--- config.mk ---
export PLATFORM = ihp-sg13g2
export DESIGN_NAME = mem_wb_stage
export DESIGN_NICKNAME = d
export VERILOG_FILES = /design/src/rtl/mem_wb_stage.sv
export SDC_FILE = /design/constraint.sdc
export NUM_CORES = 1
export LEC_CHECK = 0
export BUFFER_PORTS_ARGS = -buffer_cell sg13g2_buf_4
export CAP_MARGIN = 20
export CORE_ASPECT_RATIO = 1.1
export CORE_UTILIZATION = 58
export DETAILED_ROUTE_END_ITERATION = 8
export MAX_ROUTING_LAYER = Metal4
export PLACE_DENSITY = 0.95
export SYNTH_ARGS = -nofsm -noshare
export SYNTH_HDL_FRONTEND = slang
export SYNTH_SLANG_ARGS = --single-unit
--- constraint.sdc ---
create_clock -name clk -period 2.9 [get_ports clk]
set_clock_uncertainty 0.1 [all_clocks]
set_input_delay 0.29 -clock clk [delete_from_list [all_inputs] [get_ports clk]]
set_output_delay 0.29 -clock clk [all_outputs]
set_load 0.005 [all_outputs]
--- src/rtl/mem_wb_stage.sv ---
`default_nettype none
// ============================================================================
// Module   : mem_wb_stage
// Purpose  : MEM/WB pipeline register and load-result formatter. It captures
//            the instruction retiring from MEM and drives the register-file
//            write port. Load data arrives from the synchronous data RAM in the
//            first WB cycle. It is then byte/half selected (big-endian lanes)
//            and sign- or zero-extended.
// Ports    : clk, rst               - clock, synchronous active-high reset
//            mem_wreg/wd/wdata      - MEM-stage write intent, dest, ALU result
//            mem_ld_type/addr_lo    - load kind and effective address [1:0]
//            dmem_rdata             - RAM read word (valid in first WB cycle)
//            stall_mem/stall_wb     - pipeline stall controls
//            flush                  - discard the MEM->WB transfer
//            wb_we/waddr/wdata      - register-file write port
//            wb_misalign            - misaligned load reached WB (write dropped)
// Revision : 1.0 - initial release
// ============================================================================
module mem_wb_stage #(
    parameter int DATA_W = 32,
    parameter int ADDR_W = 5
) (
    input  logic              clk,
    input  logic              rst,
    input  logic              mem_wreg,
    input  logic [ADDR_W-1:0] mem_wd,
    input  logic [DATA_W-1:0] mem_wdata,
    input  logic [2:0]        mem_ld_type,
    input  logic [1:0]        mem_addr_lo,
    input  logic [DATA_W-1:0] dmem_rdata,
    input  logic              stall_mem,
    input  logic              stall_wb,
    input  logic              flush,
    output logic              wb_we,
    output logic [ADDR_W-1:0] wb_waddr,
    output logic [DATA_W-1:0] wb_wdata,
    output logic              wb_misalign
);

    localparam logic [2:0] c_LD_NONE = 3'd0;
    localparam logic [2:0] c_LD_LB   = 3'd1;
    localparam logic [2:0] c_LD_LBU  = 3'd2;
    localparam logic [2:0] c_LD_LH   = 3'd3;
    localparam logic [2:0] c_LD_LHU  = 3'd4;
    localparam logic [2:0] c_LD_LW   = 3'd5;

    logic              r_wreg;
    logic [ADDR_W-1:0] r_wd;
    logic [DATA_W-1:0] r_wdata;
    logic [2:0]        r_ld_type;
    logic [1:0]        r_addr_lo;
    logic              r_first;
    logic [DATA_W-1:0] r_hold;

    logic [DATA_W-1:0] w_load_word;
    logic [7:0]        w_byte;
    logic [15:0]       w_half;
    logic [DATA_W-1:0] w_load_fmt;
    logic              w_misaligned;

    // ------------------------------------------------------------------------
    // Pipeline register
    // ------------------------------------------------------------------------
    always_ff @(posedge clk) begin
        if (rst || flush) begin
            r_wreg    <= 1'b0;
            r_wd      <= '0;
            r_wdata   <= '0;
            r_ld_type <= c_LD_NONE;
            r_addr_lo <= 2'd0;
            r_first   <= 1'b0;
            r_hold    <= '0;
        end else begin
            // The RAM word is only valid in the first WB cycle; keep a copy so
            // a load held by stall_wb keeps presenting the same data.
            if (r_first) begin
                r_hold <= dmem_rdata;
            end

            if (stall_mem && !stall_wb) begin
                // MEM cannot hand over but WB moves on: insert a bubble.
                r_wreg    <= 1'b0;
                r_ld_type <= c_LD_NONE;
                r_first   <= 1'b0;
            end else if (!stall_mem) begin
                r_wreg    <= mem_wreg;
                r_wd      <= mem_wd;
                r_wdata   <= mem_wdata;
                // Reserved encodings 6/7 behave as "not a load".
                r_ld_type <= (mem_ld_type > c_LD_LW) ? c_LD_NONE : mem_ld_type;
                r_addr_lo <= mem_addr_lo;
                r_first   <= 1'b1;
            end else begin
                r_first   <= 1'b0;
            end
        end
    end

    // ------------------------------------------------------------------------
    // Load formatting (RAM data is zero-cycle to the write port on first cycle)
    // ------------------------------------------------------------------------
    assign w_load_word = r_first ? dmem_rdata : r_hold;

    always_comb begin
        w_byte = 8'h00;
        case (r_addr_lo)
            2'd0:    w_byte = w_load_word[DATA_W-1  -: 8];
            2'd1:    w_byte = w_load_word[DATA_W-9  -: 8];
            2'd2:    w_byte = w_load_word[DATA_W-17 -: 8];
            default: w_byte = w_load_word[DATA_W-25 -: 8];
        endcase
    end

    assign w_half = r_addr_lo[1] ? w_load_word[DATA_W-17 -: 16]
                                 : w_load_word[DATA_W-1  -: 16];

    always_comb begin
        w_load_fmt = w_load_word;
        case (r_ld_type)
            c_LD_LB:  w_load_fmt = {{(DATA_W-8){w_byte[7]}}, w_byte};
            c_LD_LBU: w_load_fmt = {{(DATA_W-8){1'b0}}, w_byte};
            c_LD_LH:  w_load_fmt = {{(DATA_W-16){w_half[15]}}, w_half};
            c_LD_LHU: w_load_fmt = {{(DATA_W-16){1'b0}}, w_half};
            default:  w_load_fmt = w_load_word;
        endcase
    end

    assign w_misaligned = (((r_ld_type == c_LD_LH) || (r_ld_type == c_LD_LHU)) && r_addr_lo[0])
                        || ((r_ld_type == c_LD_LW) && (r_addr_lo != 2'd0));

    // ------------------------------------------------------------------------
    // Write port. Register 0 is never written.
    // ------------------------------------------------------------------------
    assign wb_waddr    = r_wd;
    assign wb_we       = r_wreg && !w_misaligned && (r_wd != '0);
    assign wb_wdata    = (r_ld_type != c_LD_NONE) ? w_load_fmt : r_wdata;
    assign wb_misalign = w_misaligned && r_first;

endmodule
`default_nettype wire

* After elaboration in Yosys (flattened, before gate mapping)
Cells that the tools add are included.
** Operators by class
- Magnitude comparators :: 1
- Eq/ne operators :: 7
- Bitwise logic cells :: 2
- Muxes and demuxes :: 7
- Reduce and logical (&&, ||, !) cells :: 17
** Operators by type and width (number)
- $pmux W32 S4 :: 1
- $mux W32 :: 2
- $pmux W8 S3 :: 1
- $mux W16 :: 1
- $eq A3 B2 Y1 const B :: 2
- $eq A3 B3 Y1 const B :: 2
- $logic_and A1 B1 Y1 :: 6
- $reduce_bool A5 Y1 :: 1
- $eq A3 B1 Y1 const B :: 1
- $gt A3 B3 Y1 const B :: 1
- $logic_or A1 B1 Y1 :: 3
- $mux W3 :: 1
- $reduce_bool A3 Y1 :: 1
- $eq A2 B1 Y1 const B :: 1
- $eq A2 B2 Y1 const B :: 1
- $logic_not A1 Y1 :: 2
- $logic_not A2 Y1 :: 1
- $not A1 Y1 :: 2
- $reduce_and A2 Y1 :: 1
- $reduce_bool A2 Y1 :: 1
- $reduce_or A2 Y1 :: 1
- $mux W1 :: 1
** Word-level totals
- Output and inout bits :: 39
- Word-level logic and storage cells :: 41
- Bits in registers :: 76
- Input bits :: 80

* Longest topological paths before layout
Gate-level depths: netlist (run 1).
- Depth after elaboration :: 7
- Mapped depth :: 8
- Gate-level depth less buffers :: 5

* Worst setup path after synthesis (run 1)
Ideal clock, no wire load.
- Path kind :: reg2out
- Start :: register r_first
- End :: output wb_wdata[21]
- Required time :: 2.510 ns
- Buffers on the path :: 2
- Cell stages (with the launch flop) :: 8
- Arrival :: 1.049 ns
- Slack :: 1.461 ns
- Cells stage by stage :: dfrbpq_1 -> buf_8 -> mux2_2 -> o21ai_1 -> nor4_2 -> nor3_2 -> buf_8 -> a22oi_1
** On the way
- Word-level cells in the longest chain between the ends :: 4
- Elaborated cells between the ends (all ways) :: 5
- Those cells by class :: mux: 5
** RTL lines
- start, declared :: line 52 : logic r_first;
- start signal, assigned :: line 71 : r_first <= 1'b0;
- start signal, assigned :: line 84 : r_first <= 1'b0;
- start signal, assigned :: line 92 : r_first <= 1'b1;
- $mux W32 (*)
- $pmux W8 S3 / $mux W16 (equally long branches) :: line 106, 114
- $pmux W32 S4 (*) :: line 119 : case (r_ld_type)
- $mux W32 (*) :: line 136 : assign wb_wdata = (r_ld_type != c_LD_NONE) ? w_load_fmt : r_wdata;
- end, declared :: line 36 : output logic [DATA_W-1:0] wb_wdata,
Mark *: on every way between the ends. The rest lies on a longest branch, timed or not.

* Final worst setup path (run 1)
- Start :: register r_first
- End :: output wb_wdata[23]
Same word-level chain as after synthesis.

==> results of run 1 <==
==> per-layer routing <==
metal   vias to the layer above  GRT usage
Metal1                     2069          -
Metal2                     1865     0.3139
Metal3                      216     0.1532
Metal4                        0   0.008354
Metal5                        -          -
==> sequential cells by signal (all words and copies together), names as in the netlist <==
| signal | count |
|---|---|
| r_ld_type | 3 |
| r_first | 1 |
| r_wreg | 1 |
| r_addr_lo | 2 |
| r_hold | 32 |
| wb_waddr | 5 |
| r_wdata | 32 |
==> worst max-delay path by stage <==
| stage | startpoint | to | slack, ns |
|---|---|---|---|
| 3_3_place_gp | r_first | wb_wdata[23] | 1.03 |
| 3_5_place_dp | r_first | wb_wdata[23] | 0.93 |
| 2_1_floorplan | r_first | wb_wdata[21] | 1.46 |
| 5_1_grt | r_ld_type[2] | wb_wdata[23] | 0.37 |
| 6_report | r_first | wb_wdata[23] | 0.53 |
| 4_1_cts | r_first | wb_wdata[23] | 0.57 |
==> tightest hold or removal path, stage by stage <==
cell and delay [ns]:
buf_4 0.06, nand2b_1 0.03, a21oi_1 0.05
==> layout by cell type (no fill, tap or decap), types with 32 or more instances in the layout <==
cell type	synthesis	layout
nand2b_1	44	44
a22oi_1	41	41
buf_1	31	46
inv_1	35	39
nor2b_1	34	34
nand2_1	60	60
dfrbpq_1	76	76
tiehi	1	76
a21oi_1	70	70
mux2_1	32	32
buf_4	2	119
==> cell type report <==
type,instances,area (um2),area share
inverters,35,190.5,0.01846
clock buffers,17,391.9,0.03797
flip-flops and latches,76,3723,0.3607
repair buffers,165,2056,0.1992
clock inverters,4,21.77,0.002109
tie cells,76,551.6,0.05344
multi-input cells,337,3387,0.3282
==> through the flow <==
stage | hold WS, ns | total power [mW]
finish | 0.03538 | 2.421
CTS | 0.02513 | 2.427
detailed placement | 0.1931 | 1.730
global route | 0.01732 | 2.496
global placement | 0.1893 | 1.722
floorplan | 0.1785 | 1.592
==> where the power goes <==
part,total [mW],internal (mW),switching (mW)
Combinational,0.267,0.143,0.124
Sequential,1.46,1.45,0.00935
Clock,0.698,0.419,0.279
Total,2.42,2.01,0.411
==> cells by family (layout without fill, tap and decap cells) <==
logic type,after synthesis,after routing
mux,34,34
other cells,1,76
simple gates,185,185
compound gates,116,116
xor+xnor,2,2
flops,76,76
buf+inv,76,221
==> metrics, run 1 <==
antenna violations before repair=0; htree depth=4; Worst-Margin Slew=0.5412 ns; HP Start=mem_wdata[17]; initial DRC count=307; count leader, synth=dfrbpq_1; Mapped Cells=490; max-fanout violation count=1; reg2reg start=r_first; DR vias=4150; WP depth=9; Avg Cell Area, Syn=15.64 um2; Tap Count=0; DR WL Metal4=1643 um; Netlist cell types=29; crit start category=flip-flop; Finished Layout Cells=710; Via density=5.845; Resized Gates After CTS=0; Seq cells post-synth=76; Arrival @ worst endpoint=1.98 ns; hold crit path type=in -> reg; CP dominant cell by count=buf_1; vias in the first global route=4187; Clk Tree Root Cell=buf_4; FF-to-FF End=r_hold[24]; PortBufs=118; Synth Cell Area=7664 um2; pins over their slew limit=0; height of the die=155.6 um; largest cells by area after synthesis=dfrbpq_1 (49%), a21oi_1 (8.3%), mux2_1 (7.6%); first-pass GRT wire length=28390 um; multiplexer share of the synthesized area=0.08335; WL per Instance=26.12 um; die area=22490 um2; top post-synthesis cells by count=dfrbpq_1 (76), a21oi_1 (70), nand2_1 (60), nand2b_1 (44), a22oi_1 (41); fin area=10320 um2; final number of hold-violating endpoints=0; largest net degree at the start of global routing=17; die width=144.6 um; Initial Util=0.6003; Top Ports=119; VDD IR-drop max=2329 uV; clk sinks=76; Place WS=0.9268 ns; Placed Instances=689; final period utilization=0.8158; post-synthesis simple-gate area fraction=0.2072; worst path cell trace=buf_1 > mux2_1 > nor3_1 > nor4_2 > nor3_2 > buf_1 > buf_1 > a22oi_1 > buf_4; fraction of layout cells with a size suffix above 1=0.2014; Finished Core Util=0.8084; CTS clk-pin slew, worst paths=0.04 ns; R2R cell count=4; area share of the largest cell type after synthesis=0.4859; Yosys top cell by area=dfrbpq_1; Metal3 wire length=7326 um; cts bufs inserted=17; setup TNS=0 ns; synthesis-to-layout area growth=34.68%; DP Area=9908 um2; Hold Path End=r_wdata[17]; core area=12770 um2; status=finished, violations left; CP Class=reg -> out; f_max=422.7 MHz; detailed placement HPWL=14900 um; largest family of logic cells by synthesized area=simple AND/OR/NAND/NOR gates; routed wire length=18550 um; Slowest-stage cell, CP=dfrbpq_1; CTS tree=built; diodes inserted=0; Req. time, crit path=2.51 ns; CP delay by family, top=buffers and inverters; Final Setup Violations=0; fin crit period=2.366 ns; Cell Pwr Density=234.5 nW/um2; crit-path max FO=8; DR DRC count=0; CP Capture Type=primary output; cts hold-fix bufs=0; later-pin clock latency in the skew report=0.33 ns; Compound-Gate Fraction of Synth Area=0.1476; RSZ-0062 raised after global routing=no; clk buf depth=2; Final ANT Viol Nets=0; router iterations before antenna repair=4; Slew HR=0.7842; Final WS setup=0.5341 ns; Leak=242.2 nW; fill count=455; Hold Crit Depth=3; worst path bufs/invs=4; routability congestion estimate=0.6587; postcts setup bufs=0; total track usage=0.1579; Synth Flop Type=dfrbpq_1; YS warnings=1; Rows=31; failing checks=max-fanout violations; fraction of the yosys area taken by sequential cells=0.4859; max cap viols=0; uppermost layer routed=Metal4; final net count=788; post-synthesis xor/xnor area fraction=0.003789; grt ovf=0; R2R setup slack=1.60 ns; Worst path max stage delay=0.24 ns; wl on Metal2=9577 um
Power figures use the tool's default switching activity.
==> run 2, diff against run 1 <==
--- a/config.mk
+++ b/config.mk
@@ -5,13 +5,14 @@
 export SDC_FILE = /design/constraint.sdc
 export NUM_CORES = 1
 export LEC_CHECK = 0
+export ABC_AREA = 1
 export BUFFER_PORTS_ARGS = -buffer_cell sg13g2_buf_4
 export CAP_MARGIN = 20
 export CORE_ASPECT_RATIO = 1.1
-export CORE_UTILIZATION = 58
+export CORE_UTILIZATION = 50
 export DETAILED_ROUTE_END_ITERATION = 8
 export MAX_ROUTING_LAYER = Metal4
-export PLACE_DENSITY = 0.95
+export PLACE_DENSITY = 0.87
 export SYNTH_ARGS = -nofsm -noshare
 export SYNTH_HDL_FRONTEND = slang
 export SYNTH_SLANG_ARGS = --single-unit
==> constraint.sdc (replaced) <==
create_clock -name clk -period 2.05 [get_ports clk]
set_clock_uncertainty 0.1 [all_clocks]
set_input_delay 0.205 -clock clk [delete_from_list [all_inputs] [get_ports clk]]
set_output_delay 0.205 -clock clk [all_outputs]
set_load 0.005 [all_outputs]
==> run 2 against run 1 <==
  * The run still ends with max-fanout violations unresolved
  * Global-route usage decreased by 1.4 points
  * Clock power increased by 43%
  * Register-to-register slack got worse by 0.68 ns
  * Highest routed layer unchanged
  * Largest power group unchanged
  * Critical path depth increased by 3
  * Sequential power increased by 42%
  * Synthesized cell count increased by 23%
  * Hold slack got worse by 0.022 ns
  * Area after synthesis increased by 10%
  * Non-clock buffer count increased by 51
==> metrics, run 2 <==
sequential group share of total power=0.582; clk buf depth=2; R2R setup slack=0.92 ns; Net Sw Power=658.4 uW; vias in the first global route=4737; routed wire length=20340 um; height of the die=171.4 um; Top Ports=119; grt ovf=0; max-fanout violation count=1; die area=27240 um2; max cap viols=0; f_max=512.1 MHz; synthesis-to-layout area growth=39.11%; Avg Cell Area, Syn=14.00 um2; Req. time, crit path=1.75 ns; Yosys top cell by area=dfrbpq_1; fraction of layout cells with a size suffix above 1=0.2682; router iterations before antenna repair=5; WL per Instance=23.11 um; CTS clk-pin slew, worst paths=0.03 ns; initial DRC count=331; Final Setup Violations=0; R2R cell count=6; largest net degree at the start of global routing=17; PortBufs=118; YS warnings=1; Initial Util=0.5180; Synth Flop Type=dfrbpq_1; Int Power=2.911 mW; most common cell after layout, fill and taps aside=buf_4; Leak=378.9 nW; hold crit path type=in -> reg; detailed placement HPWL=15320 um; crit-path max FO=8; reg2reg start=r_first; total track usage=0.1436; Rows=35; first-pass GRT wire length=31460 um; Clock Power Share=0.279; cts bufs inserted=17; Placed Instances=809; core area=16320 um2; fill count=754; Comb pwr share=0.139; DP Area=10550 um2; final net count=958; Slew HR=0.8971; Cell Pwr Density=303.6 nW/um2; VDD IR-drop max=5283 uV; DR DRC count=0; htree depth=4; Clk Tree Root Cell=buf_4; top post-synthesis cells by count=nor2_1 (111), nand2_1 (80), dfrbpq_1 (76), inv_1 (59), o21ai_1 (57); final number of hold-violating endpoints=0; crit start category=flip-flop; most frequent cells in the layout=buf_4 (120), nor2_1 (111), nand2_1 (79); clk sinks=76; Crit. Startpoint=r_first; Via density=5.373; Hold Crit Depth=4; Arrival @ worst endpoint=1.65 ns; largest cells by area after synthesis=dfrbpq_1 (44%), nor2_1 (9.5%), nand2_1 (6.9%); area share of the largest cell type after synthesis=0.4404; Finished Layout Cells=880; DR vias=4728; final period utilization=0.9525; antenna violations before repair=0; later-pin clock latency in the skew report=0.34 ns; die width=159.0 um; routability congestion estimate=0.6796; fraction of the yosys area taken by sequential cells=0.4404; CTS tree=built; Worst-Margin Slew=0.2581 ns; Mapped Cells=604; fin area=11760 um2; pins over their slew limit=0; CP Class=reg -> out; failing checks=max-fanout violations; Netlist cell types=29; fin crit period=1.953 ns; CP Capture Type=primary output; HP Start=flush; Final ANT Viol Nets=0; diodes inserted=0; status=finished, violations left; count leader, synth=nor2_1; Synth Cell Area=8453 um2; Net Sw Frac=0.1844; Seq cells post-synth=76; Tap Count=0
[run 2: cells by family after synthesis]
family	synth area share
buffers and inverters	0.1086
flip-flops	0.4404
AND/OR/NAND/NOR	0.2846
AO/OA/AOI/OAI	0.1655
other	0.0008586
[run 2: critical path, stage by stage, from the launching register on]
cell	delay (ns)
dfrbpq_2	0.24
inv_8	0.04
nand2_1	0.03
nand2_1	0.08
nand2b_1	0.06
nand2_1	0.08
nor2_1	0.11
nor2b_2	0.05
nor2b_2	0.10
buf_2	0.17
buf_4	0.16
a21oi_2	0.08
buf_4	0.09
[run 2: power groups by stage]
stage	logic (mW)	registers [mW]	clock network (mW)
after floorplan	0.234	2.09	0
after CTS	0.484	2.08	1.00
after global placement	0.416	2.09	0
after global routing	0.541	2.08	1.06
final	0.497	2.08	0.995
after detailed placement	0.426	2.10	0
[run 2: timing repair]
| item | 4_1_cts | 5_1_grt |
|---|---|---|
| gates resized for setup | 0 | 8 |
| hold endpoints to repair | 43 | 0 |
| setup buffers | 0 | 4 |
| endpoints found under the setup margin | 0 | 22 |
| hold buffers | 46 | 0 |
[run 2: final cells by class]
class / instances / area [um2] / share of cell area
multi-input combinational: 426 / 3808 / 0.3239
sequential: 76 / 3727 / 0.3169
timing repair buffer: 216 / 2858 / 0.2430
tie: 76 / 551.6 / 0.04691
inverter: 65 / 401.0 / 0.03410
clock buffer: 17 / 391.9 / 0.03333
clock inverter: 4 / 21.77 / 0.001852
[run 2: through the flow]
| stage | total power, mW | utilization | TNS, ns | setup slack, ns | hold WS [ns] |
|---|---|---|---|---|---|
| 3_5_place_dp | 2.522 | 0.6461 | 0 | 0.3975 | 0.1977 |
| 3_3_place_gp | 2.511 | 0.6461 | 0 | 0.4262 | 0.1910 |
| 6_report | 3.570 | 0.7205 | 0 | 0.09743 | 0.01320 |
| 4_1_cts | 3.564 | 0.7175 | 0 | 0.01773 | 0.004735 |
| 5_1_grt | 3.683 | 0.7205 | -0.09927 | -0.03110 | 0.007792 |
| 2_1_floorplan | 2.323 | - | 0 | 0.8395 | 0.1807 |
[run 2: metal layers]
layer	GRT usage	vias up	wire length (um)
Metal5	-	-	0
Metal4	0.009418	0	1415
Metal3	0.1358	201	7589
Metal2	0.2884	2102	11330
Metal1	-	2425	-
[run 2: worst paths after layout]
kind                  end
max          wb_wdata[22]
min reg2reg   r_wdata[21]
min            r_wdata[7]
max reg2reg    r_hold[28]
==> run 3, diff against run 2 <==
--- a/config.mk
+++ b/config.mk
@@ -5,14 +5,14 @@
 export SDC_FILE = /design/constraint.sdc
 export NUM_CORES = 1
 export LEC_CHECK = 0
-export ABC_AREA = 1
+export ABC_AREA = 0
 export BUFFER_PORTS_ARGS = -buffer_cell sg13g2_buf_4
 export CAP_MARGIN = 20
 export CORE_ASPECT_RATIO = 1.1
-export CORE_UTILIZATION = 50
+export CORE_UTILIZATION = 49
 export DETAILED_ROUTE_END_ITERATION = 8
 export MAX_ROUTING_LAYER = Metal4
-export PLACE_DENSITY = 0.87
+export PLACE_DENSITY = 0.78
 export SYNTH_ARGS = -nofsm -noshare
 export SYNTH_HDL_FRONTEND = slang
 export SYNTH_SLANG_ARGS = --single-unit
==> run 3 against run 2 <==
  * The run still ends with max-fanout violations unresolved
  * Cell count shrank 11%
  * Via count shrank 10%
  * Sequential power is essentially flat
  * Hold slack gained 0.013 ns
  * Global-route usage grew 0.12 points
  * Flip-flop and latch count is the same
  * Routed wire length shrank 3.4%
  * Register-to-register slack lost 0.07 ns
  * Setup slack gained 0.022 ns
  * Combinational power shrank 9.9%
  * Power shrank 1.9%
  * Non-clock buffer count grew 18
==> metrics, run 3 (synthesis gave the netlist of run 1 again) <==
wl on Metal2=10430 um; Metal3 wire length=8195 um; pins over their slew limit=0; Net Sw Frac=0.1713; fin crit period=1.931 ns; hold crit path type=in -> reg; most frequent cells in the layout=buf_4 (121), tiehi (76), dfrbpq_1 (75); R2R setup slack=0.85 ns; crit start category=flip-flop; crit-path max FO=7; grt ovf=0; Comb pwr share=0.128; diodes inserted=0; die area=25630 um2; Leak=340.4 nW; Slowest-stage cell, CP=dfrbpq_2; Initial Util=0.5030; vias in the first global route=4420; PortBufs=118; worst hold slack=0.02578 ns; most common cell after layout, fill and taps aside=buf_4; fill count=638; Final ANT Viol Nets=0; core area=15240 um2; Top Ports=119; Int Power=2.901 mW; Slew HR=0.9211; DR vias=4238; fraction of layout cells with a size suffix above 1=0.1977; sequential group share of total power=0.588; later-pin clock latency in the skew report=0.33 ns; Req. time, crit path=1.75 ns; largest net degree at the start of global routing=17; final number of hold-violating endpoints=0; DP Area=9972 um2; die width=154.2 um; CP Class=reg -> out; Clk Tree Root Cell=buf_4; WL per Instance=25.22 um; Final Setup Violations=0; Via density=5.440; Worst path max stage delay=0.24 ns; Arrival @ worst endpoint=1.63 ns; Placed Instances=697; Rows=34; DR WL Metal4=1022 um; status=finished, violations left; height of the die=166.2 um; detailed placement HPWL=15360 um; routability congestion estimate=0.6630; DR DRC count=0; router iterations before antenna repair=4; Worst-Margin Slew=0.1978 ns; Finished Core Util=0.7451; antenna violations before repair=0; synthesis-to-layout area growth=48.13%; max-fanout violation count=1; clk buf depth=2; fin area=11350 um2; Cell Pwr Density=308.4 nW/um2; max cap viols=0; htree depth=4; Total Power=3.502 mW; routed wire length=19640 um; first-pass GRT wire length=30180 um; Clock Power Share=0.284; worst path cell trace=buf_2 > buf_4 > buf_2 > buf_1 > a21oi_1 > nor3_1 > a21oi_1 > a22oi_1 > buf_4; CP delay by family, top=buffers and inverters; clk sinks=76; CP Capture Type=primary output; total track usage=0.1448; VDD IR-drop max=5455 uV; Tap Count=0; cts bufs inserted=17; final net count=857; initial DRC count=282; Place WS=0.3321 ns; RSZ-0062 raised after global routing=no; Net Sw Power=600.0 uW; setup TNS=0 ns; worst path bufs/invs=5; failing checks=max-fanout violations; Finished Layout Cells=779; f_max=518.0 MHz; final period utilization=0.9417; CTS clk-pin slew, worst paths=0.03 ns; CTS tree=built; Final WS setup=0.1195 ns
==> run 3: path summary, 6_finish.rpt <==
kind | from | to | cells past startpoint
hold / removal | stall_mem | r_wdata[2] | 3
setup / recovery | r_first | wb_wdata[3] | 9
setup reg to reg | r_first | r_hold[3] | 7
hold reg to reg | r_wdata[2] | r_wdata[2] | 2
==> run 3: routing by layer <==
layer,GRT usage,vias to the layer above,share of wire
Metal3,0.1545,137,0.42
Metal1,-,2198,-
Metal5,-,-,0
Metal4,0.002798,0,0.052
Metal2,0.2744,1903,0.53
==> run 3: area by class of cell <==
type	count	area (um2)	share of cell area
clock inverters	4	21.77	0.001918
multi-input cells	337	3393	0.2989
clock buffers	17	391.9	0.03452
flip-flops and latches	76	3725	0.3281
inverters	35	190.5	0.01678
repair buffers	234	3079	0.2712
tie cells	76	551.6	0.04859
==> run 3: power by group through the flow <==
stage          Clock [mW]  Sequential [mW]  Combinational, mW
3_3_place_gp            0             2.08              0.367
3_5_place_dp            0             2.08              0.373
4_1_cts              1.01             2.06              0.437
6_report            0.994             2.06              0.448
5_1_grt              1.07             2.06              0.484
2_1_floorplan           0             2.07              0.179
==> run 3: what timing repair did <==
action	4_1_cts	5_1_grt
endpoints found under the hold margin	49	1
setup buffers	1	7
resized for setup	1	4
hold buffers	52	1
pin swaps	1	4
setup endpoints to repair	9	27
==> run 3: worst register-to-register path, delay by kind of cell, from the launching register on <==
family                 cells  stage delay, ns
buffers and inverters      4            0.52
DFF                        1            0.24
and+or+nand+nor            2            0.11
AOI/OAI and AO/OA          1            0.11
